### config.mk
export PLATFORM = ihp-sg13g2
export DESIGN_NAME = mem_arbiter
export DESIGN_NICKNAME = d
export VERILOG_FILES = /design/src/rtl/mem_arbiter.sv
export SDC_FILE = /design/constraint.sdc
export NUM_CORES = 1
export LEC_CHECK = 0
export BUFFER_PORTS_ARGS = -buffer_cell sg13g2_buf_1
export CORE_MARGIN = 20
export CORE_UTILIZATION = 52
export DETAILED_ROUTE_END_ITERATION = 10
export GPL_TIMING_DRIVEN = 0
export PLACE_DENSITY = 0.95
export SLEW_MARGIN = 5
export SYNTH_ARGS = -nofsm -noshare
export SYNTH_HDL_FRONTEND = slang
export SYNTH_SLANG_ARGS = --single-unit
### constraint.sdc
create_clock -name clk -period 3.5 [get_ports clk]
set_input_delay 0.7 -clock clk [delete_from_list [all_inputs] [get_ports clk]]
set_output_delay 0.7 -clock clk [all_outputs]
set_load 0.01 [all_outputs]
### src/rtl/mem_arbiter.sv
// mem_arbiter: shares one memory port among NUM_MASTERS bus masters.
//
// Each master presents a request (m_read / m_write) with address, write data
// and access width. In IDLE the arbiter picks a winner, either round-robin
// starting after the last served master or fixed priority with index 0
// highest. The winner's operands are latched into the s_* registers. They
// stay constant until the memory answers with s_ok. After the answer, the
// winner receives a one-cycle m_ok pulse. Read data is kept on m_rdata until
// the next completed read.
//
// Ports:
//   clk, rst          clock, synchronous active-high reset
//   m_addr/m_wdata    per-master operands, master i in slice i
//   m_width           per-master access width (0 byte, 1 half, 2 word)
//   m_read/m_write    per-master request strobes (both high => write)
//   m_rdata           read data shared by all masters
//   m_ok              per-master completion pulse (one cycle)
//   grant             one-hot current owner, zero when idle
//   s_*               registered request towards memory
//   s_rdata, s_ok     memory response
module mem_arbiter #(
    parameter int NUM_MASTERS = 3,
    parameter int ADDR_W      = 32,
    parameter int DATA_W      = 32,
    parameter int RR_MODE     = 1
) (
    input  logic                        clk,
    input  logic                        rst,
    input  logic [NUM_MASTERS*ADDR_W-1:0] m_addr,
    input  logic [NUM_MASTERS*DATA_W-1:0] m_wdata,
    input  logic [NUM_MASTERS*2-1:0]      m_width,
    input  logic [NUM_MASTERS-1:0]        m_read,
    input  logic [NUM_MASTERS-1:0]        m_write,
    output logic [DATA_W-1:0]             m_rdata,
    output logic [NUM_MASTERS-1:0]        m_ok,
    output logic [NUM_MASTERS-1:0]        grant,
    output logic [ADDR_W-1:0]             s_addr,
    output logic [DATA_W-1:0]             s_wdata,
    output logic [1:0]                    s_width,
    output logic                          s_read,
    output logic                          s_write,
    input  logic [DATA_W-1:0]             s_rdata,
    input  logic                          s_ok
);

    localparam int IDX_W = (NUM_MASTERS > 1) ? $clog2(NUM_MASTERS) : 1;

    typedef enum logic [1:0] {IDLE, BUSY, DONE} state_e;

    state_e                   state_q,   state_d;
    logic [NUM_MASTERS-1:0]   grant_q,   grant_d;
    logic [IDX_W-1:0]         win_q,     win_d;
    logic [IDX_W-1:0]         last_q,    last_d;
    logic [ADDR_W-1:0]        s_addr_q,  s_addr_d;
    logic [DATA_W-1:0]        s_wdata_q, s_wdata_d;
    logic [1:0]               s_width_q, s_width_d;
    logic                     s_read_q,  s_read_d;
    logic                     s_write_q, s_write_d;
    logic [DATA_W-1:0]        m_rdata_q, m_rdata_d;

    logic [NUM_MASTERS-1:0]   req;
    logic [IDX_W-1:0]         pick;
    logic [IDX_W-1:0]         cand;
    logic                     found;

    // Winner selection. Round-robin searches from last_q+1 upward with wrap.
    // Fixed priority takes the lowest requesting index.
    always_comb begin
        req   = m_read | m_write;
        pick  = '0;
        cand  = '0;
        found = 1'b0;
        for (int k = 0; k < NUM_MASTERS; k++) begin
            if (RR_MODE != 0) begin
                cand = IDX_W'((int'(last_q) + k + 1) % NUM_MASTERS);
            end else begin
                cand = IDX_W'(k);
            end
            if (!found && req[cand]) begin
                pick  = cand;
                found = 1'b1;
            end
        end
    end

    // NOTE: every signal written here gets its hold value first, so no path
    // leaves a signal unassigned and no latch is inferred.
    always_comb begin
        state_d   = state_q;
        grant_d   = grant_q;
        win_d     = win_q;
        last_d    = last_q;
        s_addr_d  = s_addr_q;
        s_wdata_d = s_wdata_q;
        s_width_d = s_width_q;
        s_read_d  = s_read_q;
        s_write_d = s_write_q;
        m_rdata_d = m_rdata_q;

        unique case (state_q)
            IDLE: begin
                if (found) begin
                    state_d       = BUSY;
                    win_d         = pick;
                    grant_d       = '0;
                    grant_d[pick] = 1'b1;
                    s_addr_d      = m_addr[int'(pick)*ADDR_W +: ADDR_W];
                    s_wdata_d     = m_wdata[int'(pick)*DATA_W +: DATA_W];
                    s_width_d     = m_width[int'(pick)*2 +: 2];
                    // A master strobing both read and write is served as a write.
                    s_write_d     = m_write[pick];
                    s_read_d      = m_read[pick] & ~m_write[pick];
                end
            end
            BUSY: begin
                if (s_ok) begin
                    state_d   = DONE;
                    s_read_d  = 1'b0;
                    s_write_d = 1'b0;
                    if (s_read_q) begin
                        m_rdata_d = s_rdata;
                    end
                end
            end
            DONE: begin
                state_d = IDLE;
                grant_d = '0;
                last_d  = win_q;
            end
            default: state_d = IDLE;
        endcase
    end

    // NOTE: sequential state uses non-blocking assignments so every flop
    // samples the pre-edge values regardless of statement order.
    always_ff @(posedge clk) begin
        if (rst) begin
            state_q   <= IDLE;
            grant_q   <= '0;
            win_q     <= '0;
            last_q    <= IDX_W'(NUM_MASTERS - 1);
            s_addr_q  <= '0;
            s_wdata_q <= '0;
            s_width_q <= '0;
            s_read_q  <= 1'b0;
            s_write_q <= 1'b0;
            m_rdata_q <= '0;
        end else begin
            state_q   <= state_d;
            grant_q   <= grant_d;
            win_q     <= win_d;
            last_q    <= last_d;
            s_addr_q  <= s_addr_d;
            s_wdata_q <= s_wdata_d;
            s_width_q <= s_width_d;
            s_read_q  <= s_read_d;
            s_write_q <= s_write_d;
            m_rdata_q <= m_rdata_d;
        end
    end

    assign m_ok    = (state_q == DONE) ? grant_q : '0;
    assign grant   = grant_q;
    assign s_addr  = s_addr_q;
    assign s_wdata = s_wdata_q;
    assign s_width = s_width_q;
    assign s_read  = s_read_q;
    assign s_write = s_write_q;
    assign m_rdata = m_rdata_q;

endmodule

==> metrics <==
status complete, but fails checks; failing checks fanout limit; post-route cell area about 16000 um^2; Slew HR 0.838; drt pass-1 iters 5; Psw about 650 uW; DP Worst Slack approximately 1.1 ns; Post-Syn Instances roughly 740; DR vias between 6000 and 7000; Worst Path Max Fanout 8; worst setup path class input pin to register; first-pass GRT wire length about 49 mm; Logic pwr share 0.144; Pins Over Slew Limit 0; clock network power share 0.311; CTS max path bufs 2; fin nets between 1500 and 2000; sequential area share after synthesis 0.476; Critical Path Max Stage Delay 0.28 ns; Final Skew ~0.0073 ns; Vias/cell between 5 and 6; Avg Synthesized Cell Area roughly 15 um^2; clk slew on worst S/H paths around 0.030 ns; hold buffer count at CTS 0; Port Buf Inserts around 340; Cell Area, Synth between 10000 and 15000 um^2; Die H 187 um; antenna viol nets, final 0; Critical Path Start m_write[1]; RSZ-0062 raised after global routing false; reg2reg end s_wdata[26]; Worst Path Arrival about 2.3 ns; setup TNS 0 ns; Seq pwr share 0.545; WP buf/inv 6; Peak Freq ~460 MHz; Internal 2.69 mW; Top delay family on crit path buffers and inverters; CP required between 3 and 4 ns; share of the clock period used by the worst path 0.620; crit path cell chain buf_1 -> or4_1 -> o21ai_1 -> buf_4 -> buf_16 -> buf_1 -> buf_8 -> buf_1 -> nand2_1 -> a221oi_1; post-DP HPWL between 20 and 30 mm; Seq cells post-synth around 110; Syn-to-layout area delta 39.9%; leading post-synthesis cells by cell area dfrbpq_1 (48%), nand2_1 (8.8%), a221oi_1 (8.7%); routed wire length between 30 and 40 mm; switch share 0.195; Crit. End Element register; Starting Density 0.534; worst r2r src state_q[1]; LEAKAGE 432 nW; vias in the first global route around 7000; largest area contributor in the netlist dfrbpq_1; Worst setup endpoint s_wdata[26]; Clock Sinks between 100 and 150; CTS tree done; largest net degree at the start of global routing 17; Clock Latency Late Sink 0.30 ns; Die Area roughly 35000 um^2; # fillers ~960; VDD IR max about 2.5 mV; root buffer cell buf_8; Worst Reg2Reg Path Length in Cells 10; PwrDens between 200 and 250 nW/um^2; crit path launch type input pin; Crit-path slowest cell buf_1; grt total ovfl 0; minimum clock period roughly 2.2 ns; initial drt markers 500; final hold slack a little under 0.3 ns; PnR worst setup slack 1.33 ns; Post-CTS Setup Inserts 0; wire per inst approximately 27 um; num tapcells 0; most common flop cell mapped by yosys dfrbpq_1; synth unique cells 30; worst-margin pin slew 0.406 ns; DRC viols 0; final core occ 0.747; Final setup viols 0; number of max-fanout violations in the final report 1; total CTS buffers 17; row cnt 38; # resized after CTS 0; Placed Instance Area 14900 um^2; IO Pins about 350; crit-path most repeated cell buf_1; internal reg-to-reg setup slack between 1.5 and 2 ns; initial antenna violation count 0; H-tree levels 4; min-delay src m_rdata[27]; GP Congestion approximately 0.63; number of cells on the critical path 10; final hold vios 0; cell with the most instances after synthesis nand2_1; Die Wd roughly 190 um; n_diodes 0; Worst Hold Class register to register; Core ar. about 21000 um^2; Yosys top cell area share 0.476; synth cell count leaders nand2_1 (136), dfrbpq_1 (109), a21oi_1 (106); share of layout cells above drive strength 1 0.0457; total of max-cap violations 0; GRT Resource Usage Total 0.127; Synth warnings 1
## placed cells by master, fill, tap and decap left out, types with 2 or more instances in the layout
| cell type | count |
|---|---|
| or2_1 | 4 |
| buf_16 | 22 |
| tiehi | 109 |
| nand2b_1 | 5 |
| buf_4 | 11 |
| or4_1 | 3 |
| nand2_1 | 136 |
| nor2b_1 | 5 |
| buf_8 | 14 |
| a221oi_1 | 67 |
| buf_2 | 9 |
| a21oi_1 | 106 |
| o21ai_1 | 69 |
| nor2_1 | 74 |
| nand3_1 | 2 |
| buf_1 | 434 |
| inv_1 | 73 |
| dfrbpq_1 | 109 |
| and2_1 | 5 |
## metrics by stage
step	std cells	power, mW
6_report	1268	3.35
5_1_grt	1268	3.46
4_1_cts	1268	3.36
3_5_place_dp	1248	2.31
3_3_place_gp	1187	2.27
2_1_floorplan	844	2.10
## cell families after synthesis
logic type	count (synthesis)	synth area share
AO/OA/AOI/OAI	244	0.230
buffers and inverters	139	0.126
flip-flops	109	0.476
multiplexers	1	0.00162
other	1	0.000647
AND/OR/NAND/NOR	242	0.165
## how the worst min path moves through the flow
stage / cells past startpoint / endpoint / slack (ns)
after floorplan: 2 / last_q[0] / 0.27
final: 2 / m_rdata[27] / 0.30
after global placement: 2 / m_rdata[12] / 0.28
after CTS: 2 / m_rdata[0] / 0.30
after global routing: 2 / m_rdata[25] / 0.31
after detailed placement: 2 / m_rdata[0] / 0.29
## flip-flops by register name (all words and copies together), names as in the netlist, 2 cells and up
signal,flops
s_addr,32
m_rdata,32
state_q,2
grant,3
s_wdata,32
last_q,2
s_width,2
win_q,2
## per-layer routing
layer / vias up / global-route usage / wire, um
Metal5: - / 0 / 0
Metal4: 0 / 0.00221 / 1570
Metal2: 3155 / 0.320 / 17300
Metal1: 3545 / - / -
Metal3: 286 / 0.200 / 15100
## area by class of cell
type                    count  area [um^2]  area share
flip-flops and latches    109         5340       0.340
multi-input cells         487         4460       0.284
repair buffers            404         2930       0.187
plain buffers              69         1040      0.0661
tie cells                 109          791      0.0504
clock buffers              17          749      0.0477
inverters                  70          381      0.0243
clock inverters             3         16.3     0.00104
## worst min-delay path, delay by kind of cell, from the launching register on
kind	cells	cell delay, ns
DFF	1	0.17
AOI/OAI and AO/OA	1	0.05
and+or+nand+nor	1	0.03
## power by group through the flow
stage | sequential, mW | combinational (mW) | clock [mW]
5_1_grt | 1.83 | 0.531 | 1.10
3_5_place_dp | 1.84 | 0.475 | 0
4_1_cts | 1.82 | 0.478 | 1.05
3_3_place_gp | 1.83 | 0.439 | 0
6_report | 1.82 | 0.482 | 1.04
2_1_floorplan | 1.85 | 0.252 | 0
Note: power is estimated with default switching activity, not from simulation.
